File: src/rtl/alu_issue_stage.sv
`default_nettype none
// ============================================================================
// Module      : alu_issue_stage
// Description : Decodes MIPS instruction words into ALU op code and operands
//               and registers them into the EX-stage pipeline register, with
//               stall, flush and multi-cycle MUL occupancy handling.
// Revision    : 1.0 - initial release
// ============================================================================
module alu_issue_stage #(
    parameter int BITS_SIZE  = 32,
    parameter int ALU_SIZE   = 4,
    parameter int MUL_CYCLES = 3
) (
    input  logic                 Clk,
    input  logic                 Rst,
    input  logic                 id_valid,
    input  logic [31:0]          id_instr,
    input  logic [BITS_SIZE-1:0] id_rs_data,
    input  logic [BITS_SIZE-1:0] id_rt_data,
    input  logic                 ex_stall,
    input  logic                 flush,
    output logic                 id_ready,
    output logic                 ex_valid,
    output logic [ALU_SIZE-1:0]  ex_alu_control,
    output logic [BITS_SIZE-1:0] ex_alu_a,
    output logic [BITS_SIZE-1:0] ex_alu_b,
    output logic                 ex_illegal,
    output logic                 ex_cmp_invert
);

    // ALU operation codes
    localparam logic [ALU_SIZE-1:0] c_alu_and  = ALU_SIZE'(0);
    localparam logic [ALU_SIZE-1:0] c_alu_or   = ALU_SIZE'(1);
    localparam logic [ALU_SIZE-1:0] c_alu_add  = ALU_SIZE'(2);
    localparam logic [ALU_SIZE-1:0] c_alu_nor  = ALU_SIZE'(3);
    localparam logic [ALU_SIZE-1:0] c_alu_xor  = ALU_SIZE'(4);
    localparam logic [ALU_SIZE-1:0] c_alu_sext = ALU_SIZE'(5);
    localparam logic [ALU_SIZE-1:0] c_alu_sub  = ALU_SIZE'(6);
    localparam logic [ALU_SIZE-1:0] c_alu_slt  = ALU_SIZE'(7);
    localparam logic [ALU_SIZE-1:0] c_alu_mul  = ALU_SIZE'(9);
    localparam logic [ALU_SIZE-1:0] c_alu_sll  = ALU_SIZE'(10);
    localparam logic [ALU_SIZE-1:0] c_alu_sgt  = ALU_SIZE'(11);
    localparam logic [ALU_SIZE-1:0] c_alu_clx  = ALU_SIZE'(12);
    localparam logic [ALU_SIZE-1:0] c_alu_srx  = ALU_SIZE'(13);
    localparam logic [ALU_SIZE-1:0] c_alu_sltu = ALU_SIZE'(14);
    localparam logic [ALU_SIZE-1:0] c_alu_sra  = ALU_SIZE'(15);

    // Primary opcodes
    localparam logic [5:0] c_op_special  = 6'h00;
    localparam logic [5:0] c_op_beq      = 6'h04;
    localparam logic [5:0] c_op_bne      = 6'h05;
    localparam logic [5:0] c_op_blez     = 6'h06;
    localparam logic [5:0] c_op_bgtz     = 6'h07;
    localparam logic [5:0] c_op_addi     = 6'h08;
    localparam logic [5:0] c_op_addiu    = 6'h09;
    localparam logic [5:0] c_op_slti     = 6'h0A;
    localparam logic [5:0] c_op_sltiu    = 6'h0B;
    localparam logic [5:0] c_op_andi     = 6'h0C;
    localparam logic [5:0] c_op_ori      = 6'h0D;
    localparam logic [5:0] c_op_xori     = 6'h0E;
    localparam logic [5:0] c_op_lui      = 6'h0F;
    localparam logic [5:0] c_op_special2 = 6'h1C;
    localparam logic [5:0] c_op_special3 = 6'h1F;
    localparam logic [5:0] c_op_lw       = 6'h23;
    localparam logic [5:0] c_op_sw       = 6'h2B;

    localparam int CNT_W = (MUL_CYCLES > 1) ? $clog2(MUL_CYCLES) : 1;
    localparam logic [CNT_W-1:0] c_mul_reload = CNT_W'(MUL_CYCLES - 1);

    localparam logic [BITS_SIZE-1:0] c_zero = '0;
    localparam logic [BITS_SIZE-1:0] c_one  = BITS_SIZE'(1);
    localparam logic [BITS_SIZE-1:0] c_lui_shift = BITS_SIZE'(16);

    logic [5:0]           w_op;
    logic [5:0]           w_funct;
    logic [4:0]           w_sa;
    logic [15:0]          w_imm;
    logic [BITS_SIZE-1:0] w_se;
    logic [BITS_SIZE-1:0] w_ze;
    logic [BITS_SIZE-1:0] w_sa_ext;
    logic [BITS_SIZE-1:0] w_rs_shamt;
    logic [BITS_SIZE-1:0] w_srl_b;
    logic [BITS_SIZE-1:0] w_srlv_b;

    logic [ALU_SIZE-1:0]  w_ctrl;
    logic [BITS_SIZE-1:0] w_a;
    logic [BITS_SIZE-1:0] w_b;
    logic                 w_illegal;
    logic                 w_invert;
    logic                 w_is_mul;

    logic                 r_valid;
    logic [ALU_SIZE-1:0]  r_ctrl;
    logic [BITS_SIZE-1:0] r_a;
    logic [BITS_SIZE-1:0] r_b;
    logic                 r_illegal;
    logic                 r_invert;
    logic [CNT_W-1:0]     r_mul_cnt;

    // The rt register index is consumed by the register file, not here
    logic unused_rt_field;
    assign unused_rt_field = ^id_instr[20:16];

    assign w_op       = id_instr[31:26];
    assign w_funct    = id_instr[5:0];
    assign w_sa       = id_instr[10:6];
    assign w_imm      = id_instr[15:0];
    assign w_se       = {{(BITS_SIZE-16){w_imm[15]}}, w_imm};
    assign w_ze       = {{(BITS_SIZE-16){1'b0}}, w_imm};
    assign w_sa_ext   = {{(BITS_SIZE-5){1'b0}}, w_sa};
    assign w_rs_shamt = {{(BITS_SIZE-5){1'b0}}, id_rs_data[4:0]};
    // Bit 5 of the shift operand selects rotate instead of logical shift
    assign w_srl_b    = {{(BITS_SIZE-6){1'b0}}, id_instr[21], w_sa};
    assign w_srlv_b   = {{(BITS_SIZE-6){1'b0}}, id_instr[6], id_rs_data[4:0]};

    always_comb begin
        w_ctrl    = c_alu_and;
        w_a       = c_zero;
        w_b       = c_zero;
        w_illegal = 1'b0;
        w_invert  = 1'b0;
        w_is_mul  = 1'b0;
        case (w_op)
            c_op_special: begin
                case (w_funct)
                    6'h20, 6'h21: begin w_ctrl = c_alu_add;  w_a = id_rs_data; w_b = id_rt_data; end
                    6'h22, 6'h23: begin w_ctrl = c_alu_sub;  w_a = id_rs_data; w_b = id_rt_data; end
                    6'h24:        begin w_ctrl = c_alu_and;  w_a = id_rs_data; w_b = id_rt_data; end
                    6'h25:        begin w_ctrl = c_alu_or;   w_a = id_rs_data; w_b = id_rt_data; end
                    6'h26:        begin w_ctrl = c_alu_xor;  w_a = id_rs_data; w_b = id_rt_data; end
                    6'h27:        begin w_ctrl = c_alu_nor;  w_a = id_rs_data; w_b = id_rt_data; end
                    6'h2A:        begin w_ctrl = c_alu_slt;  w_a = id_rs_data; w_b = id_rt_data; end
                    6'h2B:        begin w_ctrl = c_alu_sltu; w_a = id_rs_data; w_b = id_rt_data; end
                    6'h00:        begin w_ctrl = c_alu_sll;  w_a = id_rt_data; w_b = w_sa_ext;   end
                    6'h04:        begin w_ctrl = c_alu_sll;  w_a = id_rt_data; w_b = w_rs_shamt; end
                    6'h02:        begin w_ctrl = c_alu_srx;  w_a = id_rt_data; w_b = w_srl_b;    end
                    6'h06:        begin w_ctrl = c_alu_srx;  w_a = id_rt_data; w_b = w_srlv_b;   end
                    6'h03:        begin w_ctrl = c_alu_sra;  w_a = id_rt_data; w_b = w_sa_ext;   end
                    6'h07:        begin w_ctrl = c_alu_sra;  w_a = id_rt_data; w_b = w_rs_shamt; end
                    default:      w_illegal = 1'b1;
                endcase
            end
            c_op_special2: begin
                case (w_funct)
                    6'h02: begin
                        w_ctrl   = c_alu_mul;
                        w_a      = id_rs_data;
                        w_b      = id_rt_data;
                        w_is_mul = 1'b1;
                    end
                    6'h20:   begin w_ctrl = c_alu_clx; w_a = id_rs_data; w_b = c_one;  end
                    6'h21:   begin w_ctrl = c_alu_clx; w_a = id_rs_data; w_b = c_zero; end
                    default: w_illegal = 1'b1;
                endcase
            end
            c_op_special3: begin
                if (w_funct == 6'h20 && w_sa == 5'h10) begin
                    w_ctrl = c_alu_sext;
                    w_a    = id_rt_data;
                    w_b    = c_zero;
                end else if (w_funct == 6'h20 && w_sa == 5'h18) begin
                    w_ctrl = c_alu_sext;
                    w_a    = id_rt_data;
                    w_b    = c_one;
                end else begin
                    w_illegal = 1'b1;
                end
            end
            c_op_addi, c_op_addiu, c_op_lw, c_op_sw: begin
                w_ctrl = c_alu_add;  w_a = id_rs_data; w_b = w_se;
            end
            c_op_slti:  begin w_ctrl = c_alu_slt;  w_a = id_rs_data; w_b = w_se; end
            c_op_sltiu: begin w_ctrl = c_alu_sltu; w_a = id_rs_data; w_b = w_se; end
            c_op_andi:  begin w_ctrl = c_alu_and;  w_a = id_rs_data; w_b = w_ze; end
            c_op_ori:   begin w_ctrl = c_alu_or;   w_a = id_rs_data; w_b = w_ze; end
            c_op_xori:  begin w_ctrl = c_alu_xor;  w_a = id_rs_data; w_b = w_ze; end
            c_op_lui:   begin w_ctrl = c_alu_sll;  w_a = w_ze;       w_b = c_lui_shift; end
            c_op_beq, c_op_bne: begin
                w_ctrl = c_alu_sub;  w_a = id_rs_data; w_b = id_rt_data;
            end
            c_op_bgtz:  begin w_ctrl = c_alu_sgt;  w_a = id_rs_data; w_b = c_zero; end
            // BLEZ reuses the greater-than compare with the result inverted
            c_op_blez:  begin
                w_ctrl   = c_alu_sgt;
                w_a      = id_rs_data;
                w_b      = c_zero;
                w_invert = 1'b1;
            end
            default:    w_illegal = 1'b1;
        endcase
    end

    assign id_ready = !Rst && !ex_stall && (r_mul_cnt == '0);

    always_ff @(posedge Clk) begin
        if (Rst || flush) begin
            r_valid   <= 1'b0;
            r_ctrl    <= '0;
            r_a       <= '0;
            r_b       <= '0;
            r_illegal <= 1'b0;
            r_invert  <= 1'b0;
            r_mul_cnt <= '0;
        end else if (!id_ready) begin
            if (r_mul_cnt != '0 && !ex_stall) begin
                r_mul_cnt <= r_mul_cnt - 1'b1;
            end
        end else if (id_valid) begin
            r_valid   <= 1'b1;
            r_ctrl    <= w_ctrl;
            r_a       <= w_a;
            r_b       <= w_b;
            r_illegal <= w_illegal;
            r_invert  <= w_invert;
            r_mul_cnt <= w_is_mul ? c_mul_reload : '0;
        end else begin
            r_valid   <= 1'b0;
            r_ctrl    <= '0;
            r_a       <= '0;
            r_b       <= '0;
            r_illegal <= 1'b0;
            r_invert  <= 1'b0;
            r_mul_cnt <= '0;
        end
    end

    assign ex_valid       = r_valid;
    assign ex_alu_control = r_ctrl;
    assign ex_alu_a       = r_a;
    assign ex_alu_b       = r_b;
    assign ex_illegal     = r_illegal;
    assign ex_cmp_invert  = r_invert;

endmodule
`default_nettype wire

File: config.mk
export PLATFORM = ihp-sg13g2
export DESIGN_NAME = alu_issue_stage
export DESIGN_NICKNAME = d
export VERILOG_FILES = /design/src/rtl/alu_issue_stage.sv
export SDC_FILE = /design/constraint.sdc
export NUM_CORES = 1
export LEC_CHECK = 0
export BUFFER_PORTS_ARGS = -buffer_cell sg13g2_buf_4
export CAP_MARGIN = 0
export CORE_MARGIN = 22
export CORE_UTILIZATION = 56
export DETAILED_ROUTE_END_ITERATION = 8
export PLACE_DENSITY = 0.92
export SLEW_MARGIN = 15
export SYNTH_ARGS = -nofsm -noshare
export SYNTH_HDL_FRONTEND = slang
export SYNTH_SLANG_ARGS = --single-unit
File: constraint.sdc
create_clock -name Clk -period 1.99 [get_ports Clk]
set_clock_uncertainty 0.05 [all_clocks]
set_input_delay 0.199 -clock Clk [delete_from_list [all_inputs] [get_ports Clk]]
set_output_delay 0.199 -clock Clk [all_outputs]
set_load 0.02 [all_outputs]
# Word level (Yosys, flattened, before mapping)
# Cells that the tools add are included.
# totals
reg_bits,73
inputBits,101
out_inout_bits,72
wordCells,105
# op_classes
add_sub_neg,1
n_eq_ne,33
muxes,33
n_reduce_logical,31
# ops
cell,count
32-bit one-hot mux with 5 select lines,2
32-bit one-hot mux with 7 select lines,1
32-bit 2-to-1 mux,5
32-bit one-hot mux with 2 select lines,2
"6-bit equality test, second input constant",12
"6-bit by 4-bit equality test with 1-bit output, second input constant",8
4-bit one-hot mux with 11 select lines,1
"6-bit by 3-bit equality test with 1-bit output, second input constant",7
4-bit one-hot mux with 10 select lines,1
2-bit OR reduction,9
16-bit OR reduction,1
14-bit OR reduction,1
13-bit OR reduction,1
"6-bit by 2-bit equality test with 1-bit output, second input constant",2
"6-bit by 5-bit equality test with 1-bit output, second input constant",2
6-bit zero test,2
1-bit 2-to-1 mux,12
6-bit OR reduction,2
"5-bit equality test, second input constant",2
10-bit OR reduction,1
2-bit 2-to-1 mux,4
4-bit one-hot mux with 2 select lines,1
3-bit 2-to-1 mux,2
3-bit OR reduction,2
9 further kinds,15

# Depth between registers and ports, before layout
# depth
ltp_word,6
ltp_mapped,10

# Worst setup path before layout
# Ideal clock, no wire load.
# synth_path
kind,input to register
from,input id_instr[31]
to,"register r_a[3], in the netlist ex_alu_a[3]"
setup_time_ns,0.138
arrival_time_ns,1.159
required_time_ns,1.802
setup_slack_ns,0.643
stages,8
n_path_buf,3
path_cell_list,buf_16 > nand3b_1 > or4_1 > o21ai_1 > buf_8 > buf_16 > nand2_2 > a221oi_1
# synth_between
elab_chain_cells,4
word_cells_on_any_way,20
classes_between,eq/ne: 16; mux: 2; reduce/logical: 2
# synth_rtl
item,line,source
start: declaration,17,"input logic [31:0] id_instr,"
"6-bit by 3-bit equality test with 1-bit output, or another cell as far along",123,case (w_op)
13-bit OR reduction (no line),-,
32-bit one-hot mux with 5 select lines (*),123,
32-bit 2-to-1 mux (*),208,end else if (id_valid) begin
end signal: assignment,211,r_a <= w_a;
end: declaration,94,logic [BITS_SIZE-1:0] r_a;
# Mark *: on every way between the ends. The rest lies on a longest branch, timed or not.
# A chain may end at the register's enable or synchronous reset.

# Worst setup path in the final report
# layout_path
from,register r_mul_cnt[0]
to,"register r_a[21], in the netlist ex_alu_a[21]"
# layout_between
elab_chain_cells,2
# layout_rtl
item,line,source
start: declaration,98,logic [CNT_W-1:0] r_mul_cnt;
start signal: assignment,206,r_mul_cnt <= r_mul_cnt - 1'b1;
start signal: assignment,215,r_mul_cnt <= w_is_mul ? c_mul_reload : '0;
2-bit zero test,193,assign id_ready = !Rst && !ex_stall && (r_mul_cnt == '0);
1-bit logical AND,193,
# Every way passes these cells.

==> reports/qor.yml <==
first_global_vias: 5040
insertion_delay_ns: 0.33
rsz0062_at_grt: "false"
drive_above_1_share_pct: 28.2
worstHoldPathCells: 3
cts_tree: "done"
min_path_type: "input port to flip-flop"
setup_tns_ns: 0
die_h_um: 165
drtIter0Drc: 675
critPathLaunchType: "flip-flop"
diodes: 0
powerDensity_nw_per_um2: 288
cts_buffer_depth: 2
hold_start: "id_rs_data[10]"
r2r_end: "ex_alu_a[21]"
maxCapViolations: 0
die_area_um2: 27200
postRouteWirelength_um: 24900
crit_path_end_kind: "flip-flop"
setup_viol: 0
track_usage_pct: 12.3
sequentialPowerShare_pct: 58.5
min_period_ns: 1.73
slew_viol_final: 0
cts_buffers: 17
share_comb_of_total_power_pct: 11.3
finalHoldViolCount: 0
synth_area_um2: 8180
max_slew.worst_pin.slew_ns: 0.695
overflow: 0
min_period_over_period_pct: 87.1
final_nets: 911
htreeDepth: 4
fanout_violations: 1
critPathKind: "flip-flop to flip-flop"
cts_resized: 0
p_switching_uw: 616
start_util_pct: 58.0
outcome: "finished, violations left"
finalPower_mw: 3.41
reg2reg_depth: 7
synth_warnings: 1
wl_per_cell_um: 30.5
first_pass_iters: 5
drc: 0
synth_area_per_cell_um2: 16.0
antenna_found_initial: 0
p_clk_share_pct: 30.2
grt_first_pass_wirelength_um: 37100
swShare_pct: 18.0
timing.rr.start: "r_mul_cnt[0]"
route.vias.total: 5229
tap_cells: 0
synth_cell_types: 33
worst-path-max-fanout: 8
top_level_ports: 173
area_growth_pct: 44.8
core_um2: 14100
placementRows: 31
cts_setup_buffers: 0
arrival_ns: 1.87
cp.required_ns: 2.12
gp_congestion: 0.557
max_slew_margin_pct: 72.3
mostFrequentLayoutCells: "buf_4, a221oi_1, dfrbpq_1, tiehi, nand2_1"
clock_sinks: 73
drtAntennaViolNets: 0
path_clk_slew_ns: 0.03
vdd_drop_max_v: 0.00716
synth-seq-cells: 73
leakagePower_nw: 255
post_drt_via_cell_ratio: 6.42
ys_seq_area_share_pct: 43.7
hold-path-endpoint: "ex_alu_a[10]"
fmax_mhz: 577
final_common_cell: "buf_4"
portBuffers: 163
intPower_mw: 2.80
grt_max_degree: 17
hold_buffers: 24
syn_inst: 511
r2r_slack_ns: 0.26
violations: "max-fanout violations"
dp.final_hpwl_um: 19200
fp.dieW_um: 165
cts_root_buf: "buf_4"
==> cells in the mapped netlist <==
library cell / count / area share (%)
a21o_2: 1 / 0.18
buf_1: 26 / 2.3
or2_1: 5 / 0.55
nand4_1: 1 / 0.13
dfrbpq_1: 73 / 44
nor4_1: 5 / 0.67
nand2_2: 33 / 4.4
a21oi_2: 1 / 0.18
a22oi_1: 28 / 3.7
buf_8: 7 / 2.0
nor3_1: 12 / 1.3
a21o_1: 3 / 0.47
a221oi_1: 76 / 13
o21ai_1: 28 / 3.1
nor2b_1: 11 / 1.2
and3_2: 1 / 0.16
nand3b_1: 4 / 0.62
nor4_2: 2 / 0.53
buf_16: 4 / 2.2
buf_2: 11 / 1.2
or4_1: 1 / 0.18
tiehi: 1 / 0.089
nand3_1: 5 / 0.55
mux2_1: 2 / 0.44
buf_4: 5 / 0.89
inv_1: 25 / 1.7
nor3_2: 3 / 0.60
nor2_1: 15 / 1.3
a21oi_1: 26 / 2.9
nand2_1: 67 / 5.9
nand2b_1: 10 / 1.1
and2_1: 18 / 2.0
or3_1: 1 / 0.16
==> cells by family (layout without fill, tap and decap cells) <==
family | count (synthesis) | count (layout) | share of synthesized area [%]
other cells | 1 | 73 | 0.0887
mux | 2 | 2 | 0.443
flops | 73 | 73 | 43.7
simple gates | 194 | 194 | 21.5
compound gates | 163 | 163 | 24.0
buf+inv | 78 | 310 | 10.3
==> routing by layer <==
| layer | global-route usage [%] | routed length, µm |
|---|---|---|
| Metal2 | 33.9 | 13100 |
| Metal3 | 17.1 | 10100 |
| Metal4 | 0.512 | 1680 |
| Metal5 | 0 | 11 |
==> cell type report <==
class / count / area (µm²)
tie: 73 / 530
multi-input combinational: 359 / 3760
fill: 486 / 2270
clock inverter: 7 / 38.1
inverter: 25 / 136
clock buffer: 17 / 392
timing repair buffer: 261 / 3420
sequential: 73 / 3580
==> how the worst max path moves through the flow <==
stage | end | from | depth (start not counted)
after floorplan | ex_alu_a[3] | id_instr[31] | 8
after global placement | ex_alu_a[27] | id_instr[1] | 8
after detailed placement | ex_alu_a[27] | id_instr[1] | 8
after CTS | ex_alu_a[29] | r_mul_cnt[0] | 7
after global routing | ex_alu_a[30] | r_mul_cnt[0] | 7
final | ex_alu_a[21] | r_mul_cnt[0] | 7
==> through the flow <==
step / instance area [µm²] / hold slack (ns) / utilization, % / std cells / setup slack, ns
2_1_floorplan: 8710 / 0.255 / - / 583 / 0.643
3_3_place_gp: 10900 / 0.224 / 77.5 / 762 / 0.162
3_5_place_dp: 10900 / 0.229 / 77.5 / 762 / 0.113
4_1_cts: 11800 / 0.000307 / 83.4 / 810 / 0.400
5_1_grt: 11800 / 0.000146 / 83.9 / 815 / 0.236
6_report: 11800 / 0.0143 / 83.9 / 815 / 0.256
==> state kept, by name, indices dropped and copies added, names as in the netlist <==
name            flops
ex_cmp_invert       1
ex_valid            1
ex_alu_control      4
ex_illegal          1
ex_alu_b           32
r_mul_cnt           2
ex_alu_a           32
==> critical path: stages (launching register included) <==
cell,delay (ns)
dfrbpq_1,0.20
nor3_1,0.21
nand2b_1,0.28
buf_1,0.20
buf_1,0.18
buf_1,0.18
a22oi_1,0.16
a221oi_1,0.13
==> power groups by stage <==
stage | registers [mW] | clock network [mW] | logic, mW
after floorplan | 2.02 | 0 | 0.174
after global placement | 2.02 | 0 | 0.324
after detailed placement | 2.02 | 0 | 0.333
after CTS | 2.00 | 1.04 | 0.366
after global routing | 2.00 | 1.09 | 0.411
final | 2.00 | 1.03 | 0.386
(Power assumes the default switching activity.)
